### config.mk
export PLATFORM = ihp-sg13g2
export DESIGN_NAME = gray_seq_ctrl
export DESIGN_NICKNAME = d
export VERILOG_FILES = /design/src/rtl/gray_pkg.sv /design/src/rtl/gray_step_chk.sv /design/src/rtl/gray_seq_ctrl.sv
export SDC_FILE = /design/constraint.sdc
export NUM_CORES = 1
export LEC_CHECK = 0
export BUFFER_PORTS_ARGS = -buffer_cell sg13g2_buf_2
export CAP_MARGIN = 10
export CORE_AREA = 25 25 88 91
export DETAILED_ROUTE_END_ITERATION = 6
export DIE_AREA = 0 0 113 116
export GPL_TIMING_DRIVEN = 0
export PLACE_DENSITY = 0.77
export SLEW_MARGIN = 15
export SYNTH_ARGS = -nofsm -noshare
export SYNTH_HDL_FRONTEND = slang
export SYNTH_SLANG_ARGS = --single-unit
export TNS_END_PERCENT = 20
### constraint.sdc
create_clock -name clk -period 1.31 [get_ports clk]
set_input_delay 0.262 -clock clk [delete_from_list [all_inputs] [get_ports clk]]
set_output_delay 0.262 -clock clk [all_outputs]
set_load 0.03 [all_outputs]
### src/rtl/gray_pkg.sv
// Shared types and helpers for the gray-code sequencer.
package gray_pkg;

    typedef enum logic [1:0] {
        IDLE = 2'd0,
        RUN  = 2'd1,
        DONE = 2'd2
    } state_t;

    localparam logic DIR_UP = 1'b0;
    localparam logic DIR_DN = 1'b1;

    // Widest value bin2gray handles; callers cast down to their own width.
    localparam int GRAY_MAX_W = 32;

    function automatic logic [GRAY_MAX_W-1:0] bin2gray(input logic [GRAY_MAX_W-1:0] b);
        return b ^ (b >> 1);
    endfunction

endpackage

### src/rtl/gray_step_chk.sv
// Flags whether two gray codes differ in exactly one bit position.
module gray_step_chk #(
    parameter int WIDTH = 4
) (
    input  logic [WIDTH-1:0] i_prev,
    input  logic [WIDTH-1:0] i_curr,
    output logic             o_one_bit
);

    localparam int CW = $clog2(WIDTH + 1);

    logic [WIDTH-1:0] w_diff;
    logic [CW-1:0]    w_cnt;

    assign w_diff = i_prev ^ i_curr;

    always_comb begin
        w_cnt = '0;
        for (int i = 0; i < WIDTH; i++) begin
            w_cnt = w_cnt + CW'(w_diff[i]);
        end
    end

    assign o_one_bit = (w_cnt == CW'(1));

endmodule

### src/rtl/gray_seq_ctrl.sv
// Steps a binary value through a modular inclusive range and streams binary/gray pairs.
//   state | meaning
//   IDLE  | waiting for start
//   RUN   | presenting beats on the valid/ready stream
//   DONE  | one-cycle done pulse after the final beat
module gray_seq_ctrl
    import gray_pkg::*;
#(
    parameter int WIDTH = 4
) (
    input  logic             clk,
    input  logic             rst_n,
    input  logic             start,
    input  logic [WIDTH-1:0] first_val,
    input  logic [WIDTH-1:0] last_val,
    input  logic             dir,
    input  logic             abort,
    input  logic             ready,
    output logic             valid,
    output logic [WIDTH-1:0] b_out,
    output logic [WIDTH-1:0] g_out,
    output logic             last,
    output logic             busy,
    output logic             done,
    output logic             gray_err
);

    state_t           r_state;
    state_t           w_state_nxt;
    logic [WIDTH-1:0] r_b;
    logic [WIDTH-1:0] r_g;
    logic [WIDTH-1:0] r_last_val;
    logic             r_dir;
    logic [WIDTH-1:0] r_prev_g;
    logic             r_have_prev;
    logic             r_gray_err;

    logic             w_start_go;
    logic             w_accept;
    logic             w_is_last;
    logic [WIDTH-1:0] w_b_step;
    logic [WIDTH-1:0] w_b_next;
    logic [WIDTH-1:0] w_g_next;
    logic             w_one_bit;

    assign w_start_go = (r_state == IDLE) && start;
    // Abort beats a simultaneous handshake: the beat is not counted as accepted.
    assign w_accept   = (r_state == RUN) && ready && !abort;
    assign w_is_last  = (r_state == RUN) && (r_b == r_last_val);
    assign w_b_step   = (r_dir == DIR_DN) ? (r_b - WIDTH'(1)) : (r_b + WIDTH'(1));

    always_comb begin
        w_b_next = r_b;
        if (w_start_go) begin
            w_b_next = first_val;
        end else if (w_accept && !w_is_last) begin
            w_b_next = w_b_step;
        end
    end

    assign w_g_next = WIDTH'(bin2gray(GRAY_MAX_W'(w_b_next)));

    always_ff @(posedge clk or negedge rst_n) begin
        if (!rst_n) begin
            r_state <= IDLE;
        end else begin
            r_state <= w_state_nxt;
        end
    end

    always_comb begin
        w_state_nxt = r_state;
        case (r_state)
            IDLE: if (start) w_state_nxt = RUN;
            RUN: begin
                if (abort) begin
                    w_state_nxt = IDLE;
                end else if (w_accept && w_is_last) begin
                    w_state_nxt = DONE;
                end
            end
            DONE:    w_state_nxt = IDLE;
            default: w_state_nxt = IDLE;
        endcase
    end

    always_ff @(posedge clk or negedge rst_n) begin
        if (!rst_n) begin
            r_b        <= '0;
            r_g        <= '0;
            r_last_val <= '0;
            r_dir      <= DIR_UP;
        end else begin
            r_b <= w_b_next;
            r_g <= w_g_next;
            if (w_start_go) begin
                r_last_val <= last_val;
                r_dir      <= dir;
            end
        end
    end

    gray_step_chk #(
        .WIDTH (WIDTH)
    ) u_step_chk (
        .i_prev    (r_prev_g),
        .i_curr    (r_g),
        .o_one_bit (w_one_bit)
    );

    always_ff @(posedge clk or negedge rst_n) begin
        if (!rst_n) begin
            r_prev_g    <= '0;
            r_have_prev <= 1'b0;
            r_gray_err  <= 1'b0;
        end else if (w_start_go) begin
            r_have_prev <= 1'b0;
            r_gray_err  <= 1'b0;
        end else if (w_accept) begin
            r_prev_g    <= r_g;
            r_have_prev <= 1'b1;
            if (r_have_prev && !w_one_bit) begin
                r_gray_err <= 1'b1;
            end
        end
    end

    assign valid    = (r_state == RUN);
    assign busy     = (r_state == RUN);
    assign done     = (r_state == DONE);
    assign last     = w_is_last;
    assign b_out    = r_b;
    assign g_out    = r_g;
    assign gray_err = r_gray_err;

endmodule

# == After elaboration in Yosys (flattened, before gate mapping) ==
# Index checks and enable logic that the tools add are counted.
# totals
inputBits,14
register_bits,21
wordCells,50
# op_classes
n_eq_ne,6
bitwise,3
muxes,12
n_reduce_logical,16
n_addsub,5
# op_table
operator,count
$mux W4,3
$logic_and A1 B1 Y1,7
$add A3 B1 Y3,2
$mux W2,3
$reduce_and A2 Y1,3
$mux W1,5
$add A4 B1 Y4 const B,1
$eq A4 B4 Y1,1
$pmux W2 S2,1
$reduce_bool A2 Y1,2
$sub A4 B1 Y4 const B,1
$xor A4 B3 Y4,1
$xor A4 B4 Y4,1
$eq A3 B1 Y1 const B,1
$logic_not A1 Y1,3
$ne A3 B2 Y1 const B,1
$add A1 B1 Y2,1
$eq A2 B1 Y1 const B,1
$eq A2 B2 Y1 const B,1
$logic_not A2 Y1,1
$ne A2 B2 Y1 const B,1
$not A1 Y1,1

# == Logic depth before layout (Yosys ltp) ==
# Gate-level depths: netlist (run 1).
# logic_depth
word_depth,10
depth_mapped,7

# == By module ==
# A second synthesis (run 1) with hierarchy kept.
# unflattened
hier_cells,117
area_unflattened_um2,2099.2
# by_module_without_submodules
mod,seq_area_each_um2,instances,cells_each,area_per_inst_um2
gray_seq_ctrl,979.8,1,108,1981.2
gray_step_chk,0.0,1,9,117.9

# == Least setup slack after synthesis (run 1) ==
# Ideal clock, no wire load.
# synth_path
kind,register to register
start,reg r_state[0]
end,reg r_g[2] (netlist: g_out[2])
synth_period_minus_slack_ns,1.297
t_arrival_ns,1.171
path_buffers,1
path_stages_with_launch,8
setup_slack_ns,0.013
t_required_ns,1.184
cell_sequence,dfrbpq_1 > nor2b_2 > nand3b_1 > buf_4 > a221oi_1 > xnor2_1 > xor2_1 > o21ai_1
# synth_via
elab_chain_cells,7
elab_cells_between_ends,11
cone_classes,eq/ne (1); mux (2); bitwise (1); reduce/logical (7)
# synth_lines
element,line,source
start: declaration,gray_seq_ctrl.sv:28,state_t r_state;
start signal: assignment,gray_seq_ctrl.sv:67,r_state <= w_state_nxt;
$eq A2 B1 Y1 (*),-,
via busy,gray_seq_ctrl.sv:23,"output logic busy,"
"$logic_and A1 B1 Y1, on equally long branches","gray_seq_ctrl.sv:48, gray_seq_ctrl.sv:49",
$logic_and A1 B1 Y1 / $logic_not A1 Y1 (equally long branches),"gray_seq_ctrl.sv:48, gray_seq_ctrl.sv:56",
$logic_and A1 B1 Y1 (*),gray_seq_ctrl.sv:56,end else if (w_accept && !w_is_last) begin
$mux W4 (*),gray_seq_ctrl.sv:56,
$mux W4 (*),gray_seq_ctrl.sv:54,if (w_start_go) begin
$xor A4 B3 Y4 (*),gray_pkg.sv:17,return b ^ (b >> 1);
via w_g_next[2],gray_seq_ctrl.sv:43,logic [WIDTH-1:0] w_g_next;
end signal: assignment,gray_seq_ctrl.sv:95,r_g <= w_g_next;
end: declaration,gray_seq_ctrl.sv:31,logic [WIDTH-1:0] r_g;
# The timed path passes the listed nets; every way through them passes the cells marked *.
# A chain may end at the register's enable or synchronous reset.

# == Worst setup path in the final report (run 1) ==
# layout_path
start,reg r_b[2] (netlist: b_out[2])
end,reg r_g[2] (netlist: g_out[2])
# layout_via
elab_chain_cells,7
elab_cells_between_ends,10
cone_classes,add/sub (2); eq/ne (1); mux (3); bitwise (1); reduce/logical (3)
# layout_lines
element,line,source
start: declaration,gray_seq_ctrl.sv:30,logic [WIDTH-1:0] r_b;
start signal: assignment,gray_seq_ctrl.sv:94,r_b <= w_b_next;
branches (longest 4 deep; another with $add A4 B1 Y4),-,
$mux W4 (*),gray_seq_ctrl.sv:56,
$mux W4 (*),gray_seq_ctrl.sv:54,
$xor A4 B3 Y4 (*),gray_pkg.sv:17,
via w_g_next[2],gray_seq_ctrl.sv:43,
# Mark *: on every way through the listed nets, which the timed path passes.

==> results.sh, run 1 <==
export IMPL_path_class="reg -> reg"
export IMPL_clkSinkCount=20
export IMPL_antenna_found_initial=0
export IMPL_p_leak_nw=105
export IMPL_fanout_violations=0
export IMPL_grt_overflow=0
export IMPL_syn_inst=107
export IMPL_avgViaCountPerCell=5.60
export IMPL_cts_tree="done"
export IMPL_cts_max_level=2
export IMPL_boundaryPins=27
export IMPL_endpoint_kind="flop"
export IMPL_drc_errors=0
export IMPL_start_util=0.503
export IMPL_final_cell_mix="32 x buf_2, 30 x buf_1, 14 x dfrbpq_1, 10 x xor2_1, 10 x nor2_1"
export IMPL_antenna_cells=0
export IMPL_grt_setup_unrepaired="true"
export IMPL_worst_slack_ns=0.0112
export IMPL_p_int_mw=1.75
export IMPL_yosysSeqAreaShare=0.486
export IMPL_cap_viol_max_count=0
export IMPL_skew_ns=0.0109
export IMPL_syn_num_nets=121
export IMPL_cp_startpoint="b_out[2]$_DFF_PN0_"
export IMPL_drive_gt1_frac=0.307
export IMPL_final_min_clock_period_ns=1.30
export IMPL_worst_path_largest_cell_delay_ns=0.23
export IMPL_drt_iter0_drc=85
export IMPL_final_common_cell="buf_2"
export IMPL_die_area_mm2=0.0131
export IMPL_r2r_setup_slack_ns=0.01
export IMPL_drtPass1Iterations=4
export IMPL_gp_congestion=0.489
export IMPL_startpoint_type="flop"
export IMPL_pwr_share_clk=0.080
export IMPL_ant_nets=0
export IMPL_clk_pin_slew_worst_paths_ns=0.06
export IMPL_grt_pass1_wl_um=5860
export IMPL_cp_endpoint="g_out[2]$_DFF_PN0_"
export IMPL_synthesis_area_mm2=0.00202
export IMPL_grt_start_max_net_pins=9
export IMPL_min_path_type="in -> reg"
export IMPL_crit_path_frequent_cell="xor2_1"
export IMPL_r2r_cells=7
export IMPL_netlist_area_leader_share=0.486
export IMPL_swShare=0.303
export IMPL_clock_latency_ns=0.19
export IMPL_detail_route_wl_per_cell_um=23.2
export IMPL_status="finished, final reports clean"
export IMPL_reg2reg_from="b_out[2]$_DFF_PN0_"
export IMPL_synth_distinct_cells=29
export IMPL_clockBufferDepth=2
export IMPL_num_rows=17
export IMPL_max_freq_ghz=0.770
export IMPL_yosysTopAreaCell="dfrbpq_1"
export IMPL_cts_buffers=5
export IMPL_seqPwrFrac=0.503
export IMPL_die_x_um=113
export IMPL_ys_seq_elements=20
export IMPL_slew_headroom=0.892
export IMPL_arrival_ns=1.37
export IMPL_root_buffer="buf_2"
export IMPL_dpl_worst_slack_ns=-0.199
export IMPL_powerDensity_mw_per_mm2=986
export IMPL_min_delay_start="first_val[0]"
export IMPL_fin_crit_sh=0.991
export IMPL_r2r_end="g_out[2]$_DFF_PN0_"
export IMPL_tightest_slew_ns=0.271
export IMPL_avgSynthCellArea_um2=18.9
export IMPL_syn_to_final_growth_pct=25.8
export IMPL_yosys_warnings=1
export IMPL_finalHoldViolCount=0
export IMPL_n_tap_cell=0
export IMPL_vdd_drop_max_mv=4.54
export IMPL_track_usage=0.0416
export IMPL_crit_fanout=5
export IMPL_worstPathCellList="xor2_1 > nor4_2 > buf_2 > a221oi_1 > xnor2_1 > xor2_1 > o21ai_1"
export IMPL_worstPathRequired_ns=1.38
export IMPL_postLayoutCellArea_mm2=0.00254
export IMPL_setup_viol=0
export IMPL_netSwitchingPower_uw=757
export IMPL_fp_dieH_um=116
export IMPL_grt_pass1_vias=907
export IMPL_power_mw=2.50
export IMPL_place_area_mm2=0.00229
export IMPL_p_comb_frac=0.416
export IMPL_num_vias=929
export IMPL_synth_area_leaders="dfrbpq_1 49%, mux2_1 8.1%, xor2_1 7.2%"
export IMPL_wirelength_um=3850
export IMPL_hpwl_um=2880
export IMPL_num_nets_final=182
export IMPL_portBuffers=26
export IMPL_finalMaxSlewViolations=0
export IMPL_core_area_mm2=0.00401
export IMPL_worst_path_max_delay_cell="dfrbpq_2"
power groups by stage:
stage	registers [mW]	clock network (mW)	logic [mW]
2_1_floorplan	1.33	0	0.622
3_3_place_gp	1.25	0	0.909
3_5_place_dp	1.27	0	0.930
4_1_cts	1.25	0.207	0.965
5_1_grt	1.28	0.230	1.14
6_report	1.26	0.201	1.04
layout make-up:
type	instances	area [um^2]
Fill cell	214	1470
Clock buffer	5	45.4
Sequential cell	20	991
Buffer	5	43.5
Inverter	5	27.2
Multi-Input combinational cell	76	951
Timing Repair Buffer	55	481
cell usage after synthesis (all sizes together):
cell type / count
a21o: 1
a21oi: 4
a221oi: 2
a22oi: 1
and2: 2
and3: 1
buf: 6
dfrbpq: 20
inv: 5
mux2: 13
nand2: 4
nand2b: 2
nand3: 1
nand3b: 2
nor2: 10
nor2b: 4
nor3: 1
nor4: 4
o21ai: 3
or2: 2
or3: 1
xnor2: 8
xor2: 10
through the flow:
step                std cells  utilization  setup TNS (ns)  hold slack, ns
floorplan                 107            -               0           0.271
global placement          133        0.562         -0.0572           0.285
detailed placement        138        0.571          -0.533           0.298
CTS                       150        0.598               0           0.226
global route              166        0.633          -0.225           0.229
finish                    166        0.633               0           0.230
critical path, delay by kind of cell (launching register included):
kind                   cells  cell delay, ns
AO/OA/AOI/OAI              2            0.26
AND/OR/NAND/NOR            1            0.08
flip-flops                 1            0.23
XOR/XNOR                   3            0.52
buffers and inverters      1            0.09
layer usage:
layer   global-route usage  wire length, um  share of wire
Metal5                   0                0              0
Metal4             0.00105              139          0.036
Metal3              0.0580             1440           0.37
Metal2               0.113             2280           0.59
state kept, by name (all words and copies together) (netlist names):
register and flops:
r_last_val 4, gray_err 1, b_out 4, g_out 3
r_dir 1, r_have_prev 1, r_state 2, r_prev_g 4
cells by family after synthesis:
logic type,count (synthesis),synth area share
mux,13,0.121
xor+xnor,18,0.129
compound gates,11,0.0575
simple gates,34,0.160
buf+inv,11,0.0468
flops,20,0.486
worst min path at each step:
stage | end | slack (ns) | cells after the start
after floorplan | r_have_prev$_DFFE_PN0P_ | 0.27 | 2
after global placement | r_have_prev$_DFFE_PN0P_ | 0.28 | 2
after detailed placement | gray_err$_DFFE_PN0P_ | 0.30 | 2
after CTS | b_out[0]$_DFF_PN0_ | 0.23 | 3
after global routing | b_out[0]$_DFF_PN0_ | 0.23 | 3
final | b_out[0]$_DFF_PN0_ | 0.23 | 3
repair_timing:
action,4_1_cts,5_1_grt
resized for setup,4,10
setup endpoints to repair,7,5
hold buffers,0,0
pin swaps,6,10
setup buffers,7,17
(Power assumes the default switching activity.)
==> run 2: changes to the inputs <==
- ABC_AREA: not set -> 1
- CTS_BUF_LIST: not set -> sg13g2_buf_16
==> run 2 against run 1 <==
Against the previous run: sequential share of layout area is 0.21 points lower; register-to-register slack better by 0.11 ns; count of clock-buffer cells in the layout did not move; maximum frequency up 6.0%; combinational power fell by 15%; via count down 3.9%; hold slack better by 0.061 ns; clock skew decreased by 0.0090 ns; sequential cell count is the same; area after synthesis is 1.5% lower; largest power group unchanged; highest routed layer unchanged.
==> results.sh, run 2 <==
export IMPL_arrival_ns=0.96
export IMPL_drc_errors=0
export IMPL_ant_nets=0
export IMPL_syn_to_final_growth_pct=27.0
export IMPL_dpl_worst_slack_ns=-0.0254
export IMPL_ys_seq_elements=20
export IMPL_num_nets_final=177
export IMPL_root_buffer="buf_16"
export IMPL_grt_pass1_vias=933
export IMPL_crit_family="simple AND/OR/NAND/NOR gates"
export IMPL_num_rows=17
export IMPL_synth_area_leaders="dfrbpq_1 49%, nand2_1 6.9%, xnor2_1 5.8%"
export IMPL_core_area_mm2=0.00401
export IMPL_n_tap_cell=0
export IMPL_max_freq_ghz=0.816
export IMPL_grt_setup_unrepaired="false"
export IMPL_worstPathCellList="inv_4 > nor2_2 > o21ai_1 > nor2_1 > nand2_2 > inv_1 > buf_2"
export IMPL_tightest_slew_ns=0.226
export IMPL_path_class="reg -> out"
export IMPL_grt_pass1_wl_um=6210
export IMPL_vdd_drop_max_mv=10.8
export IMPL_worst_path_largest_cell_delay_ns=0.21
export IMPL_skew_ns=0.00195
export IMPL_metal2_usage=0.123
export IMPL_routedLengthmetal2_um=2270
export IMPL_antenna_found_initial=0
export IMPL_n_fill_cell=204
export IMPL_ff_latch_area_um2=980
export IMPL_drive_gt1_frac=0.292
export IMPL_clockBufferDepth=2
export IMPL_clock_latency_ns=0.13
export IMPL_final_min_clock_period_ns=1.23
export IMPL_detail_route_wl_per_cell_um=23.6
export IMPL_cts_tree="done"
export IMPL_track_usage=0.0450
export IMPL_worst_slack_ns=0.0845
export IMPL_synth_distinct_cells=23
export IMPL_cap_viol_max_count=0
export IMPL_powerDensity_mw_per_mm2=1150
export IMPL_clkSinkCount=20
export IMPL_cts_max_level=2
export IMPL_post_cts_setup_buffers=0
export IMPL_crit_buf_inv=3
export IMPL_final_cell_mix="27 x buf_2, 20 x dfrbpq_1, 19 x nand2_1, 11 x inv_1, 11 x buf_1"
export IMPL_fp_dieH_um=116
export IMPL_endpoint_kind="output pin"
export IMPL_worst_path_max_delay_cell="dfrbpq_1"
export IMPL_crit_fanout=5
export IMPL_yosysTopAreaCell="dfrbpq_1"
export IMPL_avgSynthCellArea_um2=16.6
export IMPL_ctsHoldBuffers=0
export IMPL_cts_resized=0
export IMPL_startpoint_type="flop"
export IMPL_avgViaCountPerCell=5.55
export IMPL_drtPass1Iterations=3
export IMPL_finalMaxSlewViolations=0
export IMPL_antenna_cells=0
export IMPL_start_util=0.495
export IMPL_wirelength_um=3790
export IMPL_fanout_violations=0
export IMPL_setup_viol=0
export IMPL_cts_buffers=5
export IMPL_hpwl_um=3090
export IMPL_synthesis_area_mm2=0.00199
export IMPL_final_common_cell="buf_2"
export IMPL_finalHoldViolCount=0
export IMPL_busiest_layer="Metal2"
export IMPL_fin_crit_sh=0.935
export IMPL_syn_inst=120
export IMPL_die_x_um=113
export IMPL_grt_overflow=0
export IMPL_wl_metal4_um=34
export IMPL_portBuffers=26
export IMPL_multiInputGateArea_um2=887
export IMPL_clk_pin_slew_worst_paths_ns=0.02
export IMPL_yosysSeqAreaShare=0.493
export IMPL_place_area_mm2=0.00225
export IMPL_wl_metal3_um=1480
export IMPL_die_area_mm2=0.0131
export IMPL_syn_num_nets=134
export IMPL_p_leak_nw=112
export IMPL_min_path_type="reg -> reg"
export IMPL_boundaryPins=27
export IMPL_slew_headroom=0.910
export IMPL_metal3_usage=0.0627
export IMPL_ys_flop_type="dfrbpq_1"
export IMPL_yosysMostFrequentCell="dfrbpq_1"
export IMPL_worstPathRequired_ns=1.05
export IMPL_drt_iter0_drc=79
export IMPL_postLayoutCellArea_mm2=0.00252
export IMPL_synthTopCellsByCount="20 x dfrbpq_1, 19 x nand2_1, 11 x inv_1"
export IMPL_grt_start_max_net_pins=9
export IMPL_status="finished, final reports clean"
export IMPL_use_metal4=0
export IMPL_num_vias=893
export IMPL_netlist_area_leader_share=0.493
export IMPL_yosys_warnings=1
export IMPL_gp_congestion=0.515
run 2: changes by cell type in the layout (fill, tap and decap cells not counted), sizes merged, moves of 4 or more:
cell	change
buf	-21
inv	+8
mux2	-6
nand2	+21
nand3	+5
nor4	-4
xor2	-6
run 2: logic make-up after synthesis:
family                    synth area share
and+or+nand+nor                      0.230
DFF                                  0.493
buffers and inverters               0.0603
AOI/OAI and AO/OA                   0.0621
xor gates and xnor gates            0.0877
muxes                               0.0667
run 2: area by class of cell:
type                            instances  share of cell area
Multi-Input combinational cell         84               0.352
Timing Repair Buffer                   36               0.123
Sequential cell                        20               0.388
Inverter                               13              0.0324
Clock buffer                            5              0.0899
Buffer                                  3              0.0151
run 2: worst reg2reg max path, delay by kind of cell (launching register included):
kind / cells / stage delay [ns]
and+or+nand+nor: 6 / 0.49
DFF: 1 / 0.21
buffers and inverters: 2 / 0.14
AOI/OAI and AO/OA: 2 / 0.11
xor gates and xnor gates: 1 / 0.11
run 2: routing by layer:
layer | part of all wire | vias up
Metal1 | - | 484
Metal2 | 0.60 | 401
Metal3 | 0.39 | 8
Metal4 | 0.0090 | 0
Metal5 | 0 | -
run 2: path summary, 6_finish.rpt:
| kind | startpoint | endpoint | cells after the start | slack [ns] |
|---|---|---|---|---|
| setup / recovery | r_state[0]$_DFFE_PN0P_ | last | 7 | 0.08 |
| hold / removal | r_prev_g[3]$_DFFE_PN0P_ | r_prev_g[3]$_DFFE_PN0P_ | 2 | 0.29 |
| setup reg to reg | r_state[0]$_DFFE_PN0P_ | g_out[0]$_DFF_PN0_ | 11 | 0.12 |
| hold reg to reg | r_prev_g[3]$_DFFE_PN0P_ | r_prev_g[3]$_DFFE_PN0P_ | 2 | 0.29 |
| max in group asynchronous | rst_n | r_last_val[0]$_DFFE_PN0P_ | 3 | 0.53 |
| min in group asynchronous | rst_n | r_state[1]$_DFFE_PN0P_ | 2 | 0.49 |
run 2: power breakdown:
group | total, mW | internal [mW] | switching, mW
logic | 0.880 | 0.407 | 0.473
clock network | 0.746 | 0.554 | 0.191
registers | 1.26 | 1.13 | 0.134
total | 2.89 | 2.09 | 0.799
run 2: stage by stage:
stage	utilization	setup TNS [ns]	std cells	power (mW)	hold WS (ns)
2_1_floorplan	-	0	120	1.89	0.274
3_3_place_gp	0.554	0	146	2.10	0.285
3_5_place_dp	0.562	-0.0321	150	2.14	0.291
4_1_cts	0.618	0	155	2.90	0.298
5_1_grt	0.629	0	161	3.05	0.312
6_report	0.629	0	161	2.89	0.291
==> run 3: changes to the inputs <==
==> constraint.sdc (replaced) <==
create_clock -name clk -period 1.31 [get_ports clk]
set_input_delay 0.3275 -clock clk [delete_from_list [all_inputs] [get_ports clk]]
set_output_delay 0.3275 -clock clk [all_outputs]
set_load 0.03 [all_outputs]
==> run 3 against run 2 <==
Against the previous run: sequential share of layout area increased by 0.34 points; critical path depth increased by 2; utilization decreased by 0.54 points; design area decreased by 0.86%; largest cell class unchanged; sequential power about the same; power decreased by 0.17%.
==> results.sh, run 3 (synthesis results as in run 2) <==
export IMPL_grt_pass1_vias=933
export IMPL_clkSinkCount=20
export IMPL_p_leak_nw=114
export IMPL_grt_pass1_wl_um=6210
export IMPL_final_common_cell="buf_2"
export IMPL_detail_route_wl_per_cell_um=24.0
export IMPL_min_path_type="reg -> reg"
export IMPL_dpl_worst_slack_ns=-0.0909
export IMPL_cts_max_level=2
export IMPL_clk_pin_slew_worst_paths_ns=0.02
export IMPL_worstPathRequired_ns=1.30
export IMPL_use_metal4=0
export IMPL_min_delay_start="gray_err$_DFFE_PN0P_"
export IMPL_hpwl_um=3090
export IMPL_start_util=0.495
export IMPL_worst_path_largest_cell_delay_ns=0.20
export IMPL_crit_fanout=8
export IMPL_clock_latency_ns=0.13
export IMPL_die_x_um=113
export IMPL_worst_path_max_delay_cell="nand2_2"
export IMPL_endpoint_kind="flop"
export IMPL_hold_depth=2
export IMPL_power_mw=2.89
export IMPL_drtPass1Iterations=4
export IMPL_syn_to_final_growth_pct=25.9
export IMPL_vdd_drop_max_mv=10.8
export IMPL_finalMaxSlewViolations=0
export IMPL_num_rows=17
export IMPL_antenna_found_initial=0
export IMPL_num_nets_final=173
export IMPL_cp_startpoint="abort"
export IMPL_tightest_slew_ns=0.228
export IMPL_die_area_mm2=0.0131
export IMPL_finalHoldViolCount=0
export IMPL_n_tap_cell=0
export IMPL_crit_buf_inv=2
export IMPL_busiest_layer="Metal2"
export IMPL_max_freq_ghz=0.806
export IMPL_drive_gt1_frac=0.306
export IMPL_worstPathCellList="buf_2 > nor3_2 > nand2_2 > inv_4 > nand2_2 > nand2_1 > nand3_1 > o21ai_1 > xnor2_1"
export IMPL_avgViaCountPerCell=5.60
export IMPL_cap_viol_max_count=0
export IMPL_status="finished, final reports clean"
export IMPL_cts_tree="done"
export IMPL_fp_dieH_um=116
export IMPL_worstSetupPathDepth=9
export IMPL_skew_ns=0.00193
export IMPL_drc_errors=0
export IMPL_boundaryPins=27
export IMPL_crit_family="simple AND/OR/NAND/NOR gates"
export IMPL_final_cell_mix="27 x buf_2, 20 x dfrbpq_1, 19 x nand2_1, 11 x inv_1, 8 x xnor2_1"
export IMPL_fin_crit_sh=0.947
export IMPL_slew_headroom=0.909
export IMPL_cts_buffers=5
export IMPL_powerDensity_mw_per_mm2=1150
export IMPL_r2r_setup_slack_ns=0.09
export IMPL_ant_nets=0
export IMPL_arrival_ns=1.23
export IMPL_place_inst=150
export IMPL_r2r_cells=9
export IMPL_fin_hold_ws_ns=0.293
export IMPL_root_buffer="buf_16"
export IMPL_wirelength_um=3770
export IMPL_antenna_cells=0
export IMPL_num_vias=879
export IMPL_drt_iter0_drc=77
export IMPL_worst_slack_ns=0.0696
export IMPL_track_usage=0.0450
export IMPL_gp_congestion=0.515
export IMPL_metal2_usage=0.123
export IMPL_portBuffers=26
export IMPL_grt_start_max_net_pins=9
export IMPL_layout_cells_non_filler=157
export IMPL_path_class="in -> reg"
export IMPL_reg2reg_from="r_state[0]$_DFFE_PN0P_"
export IMPL_metal3_usage=0.0627
export IMPL_core_area_mm2=0.00401
export IMPL_grt_overflow=0
export IMPL_fanout_violations=0
export IMPL_grt_setup_unrepaired="true"
export IMPL_startpoint_type="primary input"
export IMPL_final_min_clock_period_ns=1.24
export IMPL_setup_viol=0
export IMPL_crit_path_frequent_cell="nand2_2"
export IMPL_clockBufferDepth=2
-- run 3: changes by cell type in the layout (fill, tap and decap cells not counted) --
cell   before  now
buf_1      11    6
buf_4       0    1
-- run 3: through the flow --
stage / cell area, um^2 / setup TNS [ns] / util
4_1_cts: 2480 / 0 / 0.618
2_1_floorplan: 1990 / 0 / -
3_5_place_dp: 2250 / -0.177 / 0.562
6_report: 2500 / 0 / 0.624
3_3_place_gp: 2220 / -0.0912 / 0.554
5_1_grt: 2500 / -0.0396 / 0.624
-- run 3: final timing paths --
| path | endpoint |
|---|---|
| min reg2reg | gray_err$_DFFE_PN0P_ |
| min | gray_err$_DFFE_PN0P_ |
| max reg2reg | g_out[0]$_DFF_PN0_ |
| max in group asynchronous | r_last_val[0]$_DFFE_PN0P_ |
| min in group asynchronous | r_state[1]$_DFFE_PN0P_ |
| max | g_out[0]$_DFF_PN0_ |
-- run 3: per-layer routing --
layer	up-vias	wire (um)	part of all wire
Metal4	0	32	0.0085
Metal1	478	-	-
Metal2	393	2260	0.60
Metal3	8	1480	0.39
Metal5	-	0	0
-- run 3: timing repair --
item	in CTS	in global routing
hold endpoints to repair	0	0
setup buffers	0	2
endpoints found under the setup margin	0	3
hold buffers	0	0
gates resized for setup	0	1
-- run 3: layout make-up --
cell class,instances,area [um^2]
fill,206,1510
sequential,20,980
multi-input combinational,84,887
timing repair buffer,32,288
clock buffer,5,227
inverter,13,81.6
buffer,3,38.1
-- run 3: power by group --
group / internal [mW] / switching, mW
combinational: 0.405 / 0.471
sequential: 1.13 / 0.133
clock: 0.554 / 0.192
-- run 3: tightest hold or removal path: stages, from the launching register on --
cell	delay (ns)
dfrbpq_1	0.17
inv_1	0.03
a21oi_1	0.05
